### config.mk
export PLATFORM = asap7
export DESIGN_NAME = fc_ip_seq
export DESIGN_NICKNAME = d
export VERILOG_FILES = /design/src/rtl/fc_ip_seq.sv
export SDC_FILE = /design/constraint.sdc
export NUM_CORES = 1
export LEC_CHECK = 0
export BUFFER_PORTS_ARGS = -buffer_cell BUFx2_ASAP7_75t_R
export CAP_MARGIN = 40
export CORE_ASPECT_RATIO = 2
export CORE_MARGIN = 1
export CORE_UTILIZATION = 52
export CORNER = BC
export CTS_CLUSTER_DIAMETER = 25
export DETAILED_ROUTE_END_ITERATION = 10
export GPL_ROUTABILITY_DRIVEN = 0
export PLACE_DENSITY = 0.84
export SETUP_SLACK_MARGIN = 40.0
export SYNTH_ARGS = -nofsm -noshare
export SYNTH_HDL_FRONTEND = slang
export SYNTH_SLANG_ARGS = --single-unit
### constraint.sdc
# times in ps, capacitances in fF
create_clock -name clk_i -period 320 [get_ports clk_i]
set_input_delay 32 -clock clk_i [delete_from_list [all_inputs] [get_ports clk_i]]
set_output_delay 32 -clock clk_i [all_outputs]
set_load 3 [all_outputs]
### src/rtl/fc_ip_seq.sv
// fc_ip_seq: sequencer for the fully-connected inner-product datapath.
// For each output neuron it fetches the bias word from the weight stream,
// then streams inn (activation, weight) pairs into the multiply-adder, and
// finally emits the neuron-done strobe. The strobe is spaced so that the
// datapath's accumulator read is never overlapped by the next bias load.

module fc_ip_seq #(
  parameter int FW = 32,  // data / weight word width
  parameter int NW = 13,  // width of neuron counts
  parameter int AW = 12   // activation-buffer address width
) (
  input  logic          clk_i,
  input  logic          rstn_i,

  // layer control
  input  logic          start_i,
  input  logic [NW-1:0] inn_i,
  input  logic [NW-1:0] onn_i,

  // weight stream (bias word first, then inn weights, per neuron)
  input  logic [FW-1:0] w_data_i,
  input  logic          w_valid_i,
  output logic          w_ready_o,

  // activation buffer read port (1-cycle read latency)
  output logic          data_rd_o,
  output logic [AW-1:0] data_addr_o,
  input  logic [FW-1:0] data_i,

  // to the ip_mul_add datapath
  output logic [FW-1:0] ip_data_o,
  output logic          ip_data_valid_o,
  output logic [FW-1:0] ip_weight_o,
  output logic          ip_weight_valid_o,
  output logic [FW-1:0] ip_bias_o,
  output logic          ip_bias_valid_o,
  output logic          ip_oneuron_done_o,

  // layer status
  output logic          busy_o,
  output logic          done_o
);

  localparam logic [NW-1:0] CNT_ONE = NW'(1);

  typedef enum logic [2:0] {
    S_IDLE,   // waiting for a layer start
    S_BIAS,   // fetching the bias word of the current neuron
    S_MAC,    // streaming inn (data, weight) pairs
    S_DRAIN,  // last pair is in flight to the datapath
    S_DONE    // neuron-done strobe; accumulator is read next cycle
  } state_t;

  state_t state;
  state_t state_nxt;

  // Latched layer geometry and loop counters
  logic [NW-1:0] inn_q;
  logic [NW-1:0] onn_q;
  logic [NW-1:0] in_cnt;
  logic [NW-1:0] on_cnt;

  // Datapath-facing registers
  logic [FW-1:0] bias_q;
  logic          bias_valid_q;
  logic [FW-1:0] weight_q;
  logic          mac_valid_q;

  // Status registers
  logic          busy_q;
  logic          done_q;

  // Decoded conditions shared by the processes below
  logic start_ok;
  logic zero_layer;
  logic bias_hs;
  logic mac_hs;
  logic last_in;
  logic last_on;

  assign start_ok   = (state == S_IDLE) && start_i;
  assign zero_layer = (inn_i == '0) || (onn_i == '0);
  assign bias_hs    = (state == S_BIAS) && w_valid_i;
  assign mac_hs     = (state == S_MAC) && w_valid_i;
  assign last_in    = (in_cnt == (inn_q - CNT_ONE));
  assign last_on    = ((on_cnt + CNT_ONE) == onn_q);

  // State register
  // NOTE: every clocked process uses non-blocking (<=) assignments so that all
  // registers sample pre-edge values; blocking here would create order races.
  always_ff @(posedge clk_i or negedge rstn_i) begin
    if (!rstn_i) begin
      state <= S_IDLE;
    end else begin
      state <= state_nxt;
    end
  end

  // Next-state logic
  // NOTE: state_nxt gets a default before the case so no path leaves it
  // unassigned; otherwise synthesis would infer a latch.
  always_comb begin
    state_nxt = state;
    unique case (state)
      S_IDLE:  if (start_i && !zero_layer) state_nxt = S_BIAS;
      S_BIAS:  if (w_valid_i) state_nxt = S_MAC;
      S_MAC:   if (w_valid_i && last_in) state_nxt = S_DRAIN;
      S_DRAIN: state_nxt = S_DONE;
      S_DONE:  state_nxt = last_on ? S_IDLE : S_BIAS;
      default: state_nxt = S_IDLE;
    endcase
  end

  // State-decoded outputs: stream ready, buffer read and neuron strobe
  always_comb begin
    w_ready_o         = 1'b0;
    data_rd_o         = 1'b0;
    ip_oneuron_done_o = 1'b0;
    unique case (state)
      S_BIAS:  w_ready_o = 1'b1;
      S_MAC: begin
        w_ready_o = 1'b1;
        data_rd_o = w_valid_i;
      end
      S_DONE:  ip_oneuron_done_o = 1'b1;
      default: ;
    endcase
  end

  // The address is the input counter itself; it restarts at 0 for each neuron
  assign data_addr_o = in_cnt[AW-1:0];

  // Layer geometry capture and input / neuron counters
  always_ff @(posedge clk_i or negedge rstn_i) begin
    if (!rstn_i) begin
      inn_q  <= '0;
      onn_q  <= '0;
      in_cnt <= '0;
      on_cnt <= '0;
    end else begin
      if (start_ok) begin
        inn_q  <= inn_i;
        onn_q  <= onn_i;
        in_cnt <= '0;
        on_cnt <= '0;
      end else if (mac_hs && !last_in) begin
        // Hold on the last pair so the counter never exceeds inn-1
        in_cnt <= in_cnt + CNT_ONE;
      end else if (state == S_DONE) begin
        in_cnt <= '0;
        on_cnt <= on_cnt + CNT_ONE;
      end
    end
  end

  // Datapath registers: bias and weight words plus their one-cycle valids
  // NOTE: the word registers are reset along with the valids because the
  // datapath buses must read 0 while reset is asserted.
  always_ff @(posedge clk_i or negedge rstn_i) begin
    if (!rstn_i) begin
      bias_q       <= '0;
      bias_valid_q <= 1'b0;
      weight_q     <= '0;
      mac_valid_q  <= 1'b0;
    end else begin
      bias_valid_q <= bias_hs;
      mac_valid_q  <= mac_hs;
      if (bias_hs) bias_q   <= w_data_i;
      if (mac_hs)  weight_q <= w_data_i;
    end
  end

  // Activation data arrives one cycle after the read, aligned with the
  // registered weight; it is masked so the bus is quiet between pairs.
  assign ip_data_o         = mac_valid_q ? data_i : '0;
  assign ip_data_valid_o   = mac_valid_q;
  assign ip_weight_o       = weight_q;
  assign ip_weight_valid_o = mac_valid_q;
  assign ip_bias_o         = bias_q;
  assign ip_bias_valid_o   = bias_valid_q;

  // Layer status: busy from the cycle after start, done pulse at layer end
  always_ff @(posedge clk_i or negedge rstn_i) begin
    if (!rstn_i) begin
      busy_q <= 1'b0;
      done_q <= 1'b0;
    end else begin
      done_q <= (start_ok && zero_layer) || ((state == S_DONE) && last_on);
      if (start_ok && !zero_layer) begin
        busy_q <= 1'b1;
      end else if ((state == S_DONE) && last_on) begin
        busy_q <= 1'b0;
      end
    end
  end

  assign busy_o = busy_q;
  assign done_o = done_q;

endmodule
### asap7_excerpts/config.mk
# Some lines of asap7/config.mk
# A value set with ?= is a default, which the design's own settings replace.
export DONT_USE_CELLS          = *x1p*_ASAP7* *xp*_ASAP7*
export DONT_USE_CELLS          += SDF* ICG*
export PLACE_DENSITY ?= 0.60
export MIN_ROUTING_LAYER       ?= M2
export MIN_CLK_ROUTING_LAYER   ?= M4
export MAX_ROUTING_LAYER       ?= M7
### asap7_excerpts/tech.lef
# Some lines of asap7/lef/asap7_tech_1x_201209.lef
LAYER M1
  TYPE ROUTING ;
  DIRECTION VERTICAL ;
  PITCH 0.036 ;
  WIDTH 0.018 ;
END M1
LAYER M2
  TYPE ROUTING ;
  DIRECTION HORIZONTAL ;
  WIDTH 0.018 ;
  PITCH 0.045 0.036 ;
END M2
LAYER M3
  TYPE ROUTING ;
  DIRECTION VERTICAL ;
  PITCH 0.036 ;
  WIDTH 0.018 ;
END M3
LAYER M4
  TYPE ROUTING ;
  DIRECTION HORIZONTAL ;
  PITCH 0.048 ;
  WIDTH 0.024 ;
END M4
LAYER M5
  TYPE ROUTING ;
  DIRECTION VERTICAL ;
  PITCH 0.048 ;
  WIDTH 0.024 ;
END M5
LAYER M6
  TYPE ROUTING ;
  DIRECTION HORIZONTAL ;
  PITCH 0.064 ;
  WIDTH 0.032 ;
END M6
LAYER M7
  TYPE ROUTING ;
  DIRECTION VERTICAL ;
  PITCH 0.064 ;
  WIDTH 0.032 ;
  TYPE ROUTING ;
  DIRECTION VERTICAL ;
END M7
# Some lines of asap7/lef/asap7sc7p5t_28_R_1x_220121a.lef
SITE asap7sc7p5t
  CLASS CORE ;
  SIZE 0.054 BY 0.270 ;
END asap7sc7p5t
### asap7_excerpts/setRC.tcl
# Some lines of asap7/setRC.tcl
# kohm/um and fF/um, for estimates until the routed wires are extracted.
set_layer_rc -layer M2 -resistance 4.62311E-02 -capacitance 1.84542E-01
set_layer_rc -layer M3 -resistance 3.63251E-02 -capacitance 1.53955E-01
set_layer_rc -layer M4 -resistance 2.03083E-02 -capacitance 1.89434E-01
set_layer_rc -layer M5 -resistance 1.93005E-02 -capacitance 1.71593E-01
set_layer_rc -layer M6 -resistance 1.18619E-02 -capacitance 1.76146E-01
set_layer_rc -layer M7 -resistance 1.25311E-02 -capacitance 1.47030E-01
set_wire_rc -signal -resistance 3.23151E-02 -capacitance 1.73323E-01
set_wire_rc -clock -resistance 5.13971E-02 -capacitance 1.44549E-01
### asap7_excerpts/cells.lib
/* Excerpt of the cell library that the flow read, with its values unchanged. It holds, for a
   selection of cell families, the type with the most instances after synthesis. It also covers part
   of the worst setup path after layout. Delay tables are given for some arcs of that path. Units
   and nominal conditions, the same in each file, are given once. Everything else is left out. */
/* asap7/lib/NLDM/asap7sc7p5t_AO_RVT_FF_nldm_211120.lib.gz */
library (asap7sc7p5t_AO_RVT_FF_nldm_211120) {
  delay_model : table_lookup;
  capacitive_load_unit (1,ff);
  leakage_power_unit : "1pW";
  time_unit : "1ps";
  voltage_unit : "1V";
  nom_temperature : 0;
  nom_voltage : 0.77;
  operating_conditions (PVT_0P77V_0C) {
    process : 1;
    temperature : 0;
    voltage : 0.77;
  }
  cell (AO21x1_ASAP7_75t_R) {
    area : 0.08748;
    leakage_power () {
      value : 82.0151;
    }
    pin (Y) {
      direction : output;
      function : "(A1 * A2) + (B)";
    }
    pin (A1) {
      direction : input;
      capacitance : 0.620008;
      rise_capacitance : 0.620008;
      fall_capacitance : 0.611597;
    }
    pin (A2) {
      direction : input;
      capacitance : 0.634173;
      rise_capacitance : 0.634173;
      fall_capacitance : 0.634001;
    }
    pin (B) {
      direction : input;
      capacitance : 0.634463;
      rise_capacitance : 0.626818;
      fall_capacitance : 0.634463;
    }
  }
}
/* asap7/lib/NLDM/asap7sc7p5t_INVBUF_RVT_FF_nldm_220122.lib.gz */
library (asap7sc7p5t_INVBUF_RVT_FF_nldm_211120) {
  cell (INVx1_ASAP7_75t_R) {
    area : 0.04374;
    leakage_power () {
      value : 32.6162;
    }
    pin (Y) {
      direction : output;
      function : "!A";
    }
    pin (A) {
      direction : input;
      capacitance : 0.683716;
      rise_capacitance : 0.683678;
      fall_capacitance : 0.683716;
    }
  }
}
/* asap7/lib/NLDM/asap7sc7p5t_SIMPLE_RVT_FF_nldm_211120.lib.gz */
library (asap7sc7p5t_SIMPLE_RVT_FF_nldm_250407) {
  lu_table_template (delay_template_7x7) {
    variable_1 : input_net_transition;
    variable_2 : total_output_net_capacitance;
  }
  cell (AND2x2_ASAP7_75t_R) {
    area : 0.08748;
    cell_leakage_power : 91.3895;
    leakage_power () {
      value : 91.3895;
    }
    pin (Y) {
      direction : output;
      function : "(A * B)";
    }
    pin (A) {
      direction : input;
      capacitance : 0.565527;
      rise_capacitance : 0.565527;
      fall_capacitance : 0.554236;
    }
    pin (B) {
      direction : input;
      capacitance : 0.577011;
      rise_capacitance : 0.576139;
      fall_capacitance : 0.577011;
    }
  }
  cell (AND5x2_ASAP7_75t_R) {
    area : 0.2916;
    pin (Y) {
      direction : output;
      function : "(A * B * C * D * E)";
      timing () {
        related_pin : "B";
        timing_sense : positive_unate;
        timing_type : combinational;
        cell_rise (delay_template_7x7) {
          index_1 ("5, 10, 20, 40, 80, 160, 320");
          index_2 ("5.76, 11.52, 23.04, 46.08, 92.16, 184.32, 368.64");
          values ( \
            "32.2333, 41.32, 57.4877, 88.2126, 149.026, 270.482, 513.311", \
            "33.3276, 42.3932, 58.593, 89.3052, 150.127, 271.615, 514.416", \
            "35.407, 44.4743, 60.6563, 91.4026, 152.222, 273.678, 516.51", \
            "39.056, 48.2331, 64.4644, 95.2139, 156.03, 277.512, 520.322", \
            "43.8366, 53.1289, 69.6511, 100.612, 161.462, 282.93, 525.789", \
            "50.2132, 59.4996, 75.936, 107.131, 168.365, 289.829, 532.708", \
            "58.2164, 67.8402, 84.3762, 115.494, 176.588, 298.61, 541.502" \
          );
        }
      }
    }
    pin (A) {
      direction : input;
      capacitance : 1.08663;
      rise_capacitance : 1.08328;
      fall_capacitance : 1.08663;
    }
    pin (B) {
      direction : input;
      capacitance : 1.0386;
      rise_capacitance : 1.0386;
      fall_capacitance : 1.00759;
    }
    pin (C) {
      direction : input;
      capacitance : 1.07039;
      rise_capacitance : 1.07039;
      fall_capacitance : 1.03911;
    }
    pin (D) {
      direction : input;
      capacitance : 1.03709;
      rise_capacitance : 1.03709;
      fall_capacitance : 1.00225;
    }
    pin (E) {
      direction : input;
      capacitance : 1.02537;
      rise_capacitance : 1.02537;
      fall_capacitance : 0.990492;
    }
  }
  cell (OR3x1_ASAP7_75t_R) {
    area : 0.08748;
    pin (Y) {
      direction : output;
      function : "(A) + (B) + (C)";
      timing () {
        related_pin : "A";
        timing_sense : positive_unate;
        timing_type : combinational;
        cell_fall (delay_template_7x7) {
          index_1 ("5, 10, 20, 40, 80, 160, 320");
          index_2 ("0.72, 1.44, 2.88, 5.76, 11.52, 23.04, 46.08");
          values ( \
            "17.9991, 20.5635, 24.8166, 32.2026, 45.8747, 72.5993, 125.823", \
            "19.2306, 21.7854, 26.045, 33.4353, 47.1098, 73.841, 127.065", \
            "22.079, 24.6317, 28.8915, 36.2849, 49.9621, 76.7037, 129.928", \
            "26.5332, 29.1725, 33.542, 41.0852, 54.8386, 81.5859, 134.822", \
            "33.1559, 35.8486, 40.2492, 47.8224, 61.7935, 88.764, 142.04", \
            "43.2044, 46.103, 50.6897, 58.3465, 72.2511, 99.2284, 152.798", \
            "59.3552, 62.4705, 67.4788, 75.4555, 89.3861, 116.242, 169.615" \
          );
        }
      }
    }
    pin (A) {
      direction : input;
      capacitance : 0.653695;
      rise_capacitance : 0.653695;
      fall_capacitance : 0.652467;
    }
    pin (B) {
      direction : input;
      capacitance : 0.613187;
      rise_capacitance : 0.60146;
      fall_capacitance : 0.613187;
    }
    pin (C) {
      direction : input;
      capacitance : 0.646268;
      rise_capacitance : 0.633163;
      fall_capacitance : 0.646268;
    }
  }
}
/* asap7/lib/NLDM/asap7sc7p5t_SEQ_RVT_FF_nldm_220123.lib */
library (asap7sc7p5t_SEQ_RVT_FF_nldm_220123) {
  lu_table_template (delay_template_7x7) {
    variable_1 : input_net_transition;
    variable_2 : total_output_net_capacitance;
  }
  cell (DFFASRHQNx1_ASAP7_75t_R) {
    area : 0.37908;
    leakage_power () {
      value : 190.671;
    }
    pin (QN) {
      direction : output;
      function : "IQN";
      timing () {
        related_pin : "CLK";
        timing_sense : non_unate;
        timing_type : rising_edge;
        cell_fall (delay_template_7x7) {
          index_1 ("5, 10, 20, 40, 80, 160, 320");
          index_2 ("0.72, 1.44, 2.88, 5.76, 11.52, 23.04, 46.08");
          values ( \
            "36.5224, 40.4407, 46.7566, 56.3899, 71.9257, 99.6584, 153.253", \
            "38.0546, 41.9779, 48.2945, 57.9249, 73.4601, 101.169, 154.744", \
            "40.8568, 44.7739, 51.0991, 60.73, 76.2625, 103.966, 157.508", \
            "45.0069, 48.9207, 55.2367, 64.8754, 80.4174, 108.155, 161.747", \
            "50.5199, 54.4289, 60.7485, 70.3828, 85.9414, 113.695, 167.257", \
            "57.7569, 61.6462, 67.9493, 77.5765, 93.1119, 120.851, 174.49", \
            "66.8251, 70.6945, 76.9778, 86.5942, 102.135, 129.85, 183.41" \
          );
        }
      }
    }
    pin (CLK) {
      direction : input;
      capacitance : 0.503152;
      rise_capacitance : 0.503152;
      fall_capacitance : 0.502958;
    }
    pin (D) {
      direction : input;
      capacitance : 0.623429;
      rise_capacitance : 0.623429;
      fall_capacitance : 0.620511;
    }
    pin (RESETN) {
      direction : input;
      capacitance : 0.802909;
      rise_capacitance : 0.802909;
      fall_capacitance : 0.800303;
    }
    pin (SETN) {
      direction : input;
      capacitance : 1.16446;
      rise_capacitance : 1.16211;
      fall_capacitance : 1.16446;
    }
    ff (IQN,IQNN) {
      clear : "!SETN";
      clocked_on : "CLK";
      next_state : "!D";
      preset : "!RESETN";
    }
  }
}
# == The excerpt's cells in the synthesized netlist ==
# synth_cells_by_type
lib_cell,count,total_area_um2
DFFASRHQNx1,123,46.627
AO21x1,113,9.885
INVx1,100,4.374
AND2x2,72,6.299
OR3x1,16,1.400
AND5x2,3,0.875
other types (31),295,30.808
total,722,100.267

# == Slew, load and delay along the final worst setup path ==
# Extracted parasitics: loads include the wires, and delays are computed at the effective capacitance, not at the whole load.
# layout_launch
kind,register to register
launch_clock_arrival_ps,63.4
# layout_path_arcs
lib_cell,arc,edge_in_out,wire_delay_in_ps,input_transition_ps,fanout,load_cap_fF,cell_delay_ps,t_out_ps
DFFASRHQNx1,CLK to QN,rise to fall,0.0,12.4,6,5.77,58.4,121.8
OR5x1,C to Y,fall to fall,0.3,41.6,7,6.17,53.4,175.5
OR4x1,D to Y,fall to fall,1.3,40.8,6,4.75,42.9,219.7
OR3x1,C to Y,fall to fall,0.4,32.0,2,2.41,29.3,249.5
XNOR2x2,A to Y,fall to rise,0.1,18.0,1,1.11,23.0,272.6
AND5x2,B to Y,rise to rise,0.1,7.9,3,2.77,28.1,300.8
NOR2x1,A to Y,rise to fall,0.2,15.8,1,0.75,9.9,310.8
OR3x1,A to Y,fall to fall,0.1,10.1,1,0.80,19.5,330.4
# layout_capture
arrival_time_ps,330.5
required_ps,376.5
slack_ps,46.0

==> summary.md <==
| Metric | Value |
|---|---|
| Adder-Cell Fraction of Synth Area | 0% |
| Synthesized instance count | 722 |
| Clock Skew | between 5 and 6 ps |
| Most used DFF post-synth | DFFASRHQNx1 |
| Reg2Reg Setup Slack | 46 ps |
| Vias in the first global route | 7,416 |
| Lkg Pwr | 69.2 nW |
| Hold Crit Class | primary input to register |
| Clk buf depth | 2 |
| Port Buffer Count | 209 |
| Sequential area share after synthesis | 46.5% |
| Ports | 210 |
| Clk root buf | BUFx4 |
| Slew Viols, Final | 0 |
| Startpoint types | register |
| Die height | 21.6 um |
| Clock sinks | 123 |
| Worst setup startpoint | on_cnt[2] |
| Final hold vios | 0 |
| Max-cap violations | 0 |
| Sw Ratio | between 30% and 40% |
| Post-Layout Cell Count | 1,307 |
| CP max stage cell | DFFASRHQNx1 |
| Initial core utilization | 52.8% |
| Vias | 7,817 |
| Unique cell type count in the Yosys netlist | 37 |
| DRT iter0 DRCs | 164 |
| Die width | 11.8 um |
| Crit path kind | register to register |
| Compound-Gate Fraction of Synth Area | 16.3% |
| Number of remaining DRC errors | 0 |
| Worst Hold Depth | 5 |
| Yosys top cell by area | DFFASRHQNx1 |
| WL final | 2300 um |
| Routed Antenna Nets | 0 |
| Clock transition at the registers of the reported paths | 12 ps |
| Reg-to-reg critical path endpoint | state[0] |
| Post-Place Cells | 1,148 |
| Worst vdd ir | 8.61 mV |
| Largest family of logic cells by synthesized area | simple AND/OR/NAND/NOR gates |
| Fmax | about 3600 MHz |
| # rows | 72 |
| HPWL after detailed placement | 1690 um |
| Final setup fails | 0 |
| Switching power | 1.24 mW |
| Dpl ws | 48.8 ps |
| PnR worst setup slack | 46.0 ps |
| Vias per inst | 5.98 |
| Crit path time final | roughly 270 ps |
| Seq pwr share | 31.9% |
| WL per Instance | 1.76 um |
| Largest net degree at the start of global routing | 53 |
| Total Power | 3.18 mW |
| Worst path cell trace | OR5x1 -> OR4x1 -> OR3x1 -> XNOR2x2 -> AND5x2 -> NOR2x1 -> OR3x1 |
| Relative slew slack | between 50 and 60% |
| Ys async rst share | 100% |
| Simple-gate share of the synthesized area | 22.7% |
| Synth-to-Final Area Change | 36.2% |
| Tot GR Track Use | 11.1% |
| Layout Nets | 1,244 |
| Finished Core Util | 71.9% |
| Die area | 256 um^2 |
| First-pass GRT wire length | 3590 um |
| CTS tree | done |
| CP endpoint kind | register |
| Synth Cell Area | 100 um^2 |
| Clock latency on the worst-skew pair | 64 ps |
| P per Cell Area | ~23,000 nW/um^2 |
| Hold_sp | w_data_i[20] |
| CP most frequent cell | OR3x1 |
| Hold EP | ip_bias_o[20] |
| H-tree depth | 4 |
| Setup TNS | 0 ps |
| Xor/xnor share of the synthesized area | under 10% |
| Unrepaired setup endpoints after global routing | false |
| Critical path's largest stage delay | 58 ps |
| Slew @ Worst Pin | 142 ps |
| Share of cells above drive strength 1 | around 45% |
| Core box area | between 150 and 200 um^2 |
| Arr. time, crit path | 330 ps |
| Cts bufs inserted | 17 |
| Worst reg2reg path depth | 7 |
| Period utilisation layout | a little under nine tenths |
| Ant. Diodes | 0 |
| Crit Path Max Fanout | 7 |
| Status | finished, final reports clean |
| Comb pwr share | a little under half |
| Syn avg cell area | 0.139 um^2 |
| Synth Warn # | 1 |
| Worst r2r src | on_cnt[2] |
| CP required | between 300 and 400 ps |
| P_int | 1.94 mW |
| Synth Register Bits | between 100 and 150 |
| DRT Pass-1 Iters | 4 |
| Leading post-synthesis cells by cell area | DFFASRHQNx1 47%, AO21x1 9.9%, AND2x2 6.3%, NOR2x1 6.3%, INVx1 4.4% |
| Total global routing overflow | 0 |
| Synth top area share | 46.5% |
| Clock network power share | about a fifth |
==> area by class of cell <==
cell class              count  area, um^2
well taps                 144        4.20
clock buffers              19        3.78
fillers                   883        53.4
clock inverters            13        1.71
tie cells                 123        5.38
flip-flops and latches    123        46.6
inverters                 101        4.43
repair buffers            345        25.7
multi-input cells         439        44.7
==> Yosys cell counts (3+ instances only) <==
library cell  number
NOR2x1            72
AO21x1           113
AND3x1            11
BUFx2             50
OAI22x1            3
OR4x1             13
NAND2x1           13
OR2x2              8
AND2x2            72
BUFx3              5
AOI21x1            7
AND4x1            13
AND5x2             3
OAI21x1           14
OR3x1             16
DFFASRHQNx1      123
AO32x1             3
NAND3x1            6
OR5x1              7
XOR2x2             9
OA211x2            7
INVx1            100
OA21x2            11
XNOR2x2           24
==> repair_timing <==
item / 4_1_cts / 5_1_grt
endpoints found under the setup margin: 2 / 7
cloned: 0 / 1
hold buffers: 120 / 0
setup buffers: 3 / 3
hold endpoints to repair: 117 / 0
resized for setup: 0 / 2
==> state kept, by name (all words and copies together) (netlist names) <==
register / cells
ip_weight_o: 32
ip_bias_valid_o: 1
ip_bias_o: 32
on_cnt: 13
ip_data_valid_o: 1
done_o: 1
state: 3
in_cnt: 13
inn_q: 13
busy_o: 1
onn_q: 13
==> how the worst max path moves through the flow <==
stage	endpoint	slack, ps	cells after the start
3_3_place_gp	in_cnt[6]	50	7
3_5_place_dp	in_cnt[6]	49	7
5_1_grt	state[0]	40	7
4_1_cts	in_cnt[2]	44	7
6_report	state[0]	46	7
2_1_floorplan	in_cnt[2]	62	8
==> placed cells by master (no fill, tap or decap), drive strengths merged <==
cell         n
OA211        7
AO22         2
NOR2        72
NAND2       13
BUF        364
AND5         4
XOR2         9
CKINVDC      2
AOI211       2
OAI22        3
OAI21       14
AO32         3
AND2        73
DFFASRHQN  123
NAND3        6
INV        112
AOI21        7
OR3         16
XNOR2       25
AO31         2
NOR3         2
AO221        1
OR4         13
OA21        12
OR2          8
OR5          7
TIEHI      123
AND4        13
AND3        12
AO21       113
==> stage by stage <==
stage	hold slack (ps)	instance area, um^2
5_1_grt	1.44	137
6_report	4.55	137
2_1_floorplan	15.1	106
4_1_cts	1.34	136
3_3_place_gp	46.1	121
3_5_place_dp	41.6	122
==> metal layers <==
metal	wire, um	track usage [%]	vias up
M4	216	3.69	99
M2	747	21.3	4187
M7	0	0	-
M1	-	-	3059
M5	92	3.79	0
M3	1250	25.1	472
M6	0	0	0
==> worst max-delay path, delay by kind of cell, from the launching register on <==
kind	cells	cell delay, ps
XOR/XNOR	1	23
flip-flops	1	58
AND/OR/NAND/NOR	6	183
==> cells by family (layout without fill, tap and decap cells) <==
logic type / Yosys count / after routing
DFF: 123 / 123
xor gates and xnor gates: 34 / 34
AOI/OAI and AO/OA: 165 / 166
other: 1 / 123
buffers and inverters: 160 / 478
and+or+nand+nor: 239 / 239
==> power groups by stage <==
stage / registers (mW) / logic, mW / clock network (mW)
6_report: 1.01 / 1.52 / 0.643
5_1_grt: 1.03 / 1.58 / 0.667
4_1_cts: 1.02 / 1.50 / 0.647
3_5_place_dp: 1.04 / 1.44 / 0
3_3_place_gp: 1.03 / 1.43 / 0
2_1_floorplan: 0.980 / 1.21 / 0
Note: power is estimated with default switching activity, not from simulation.
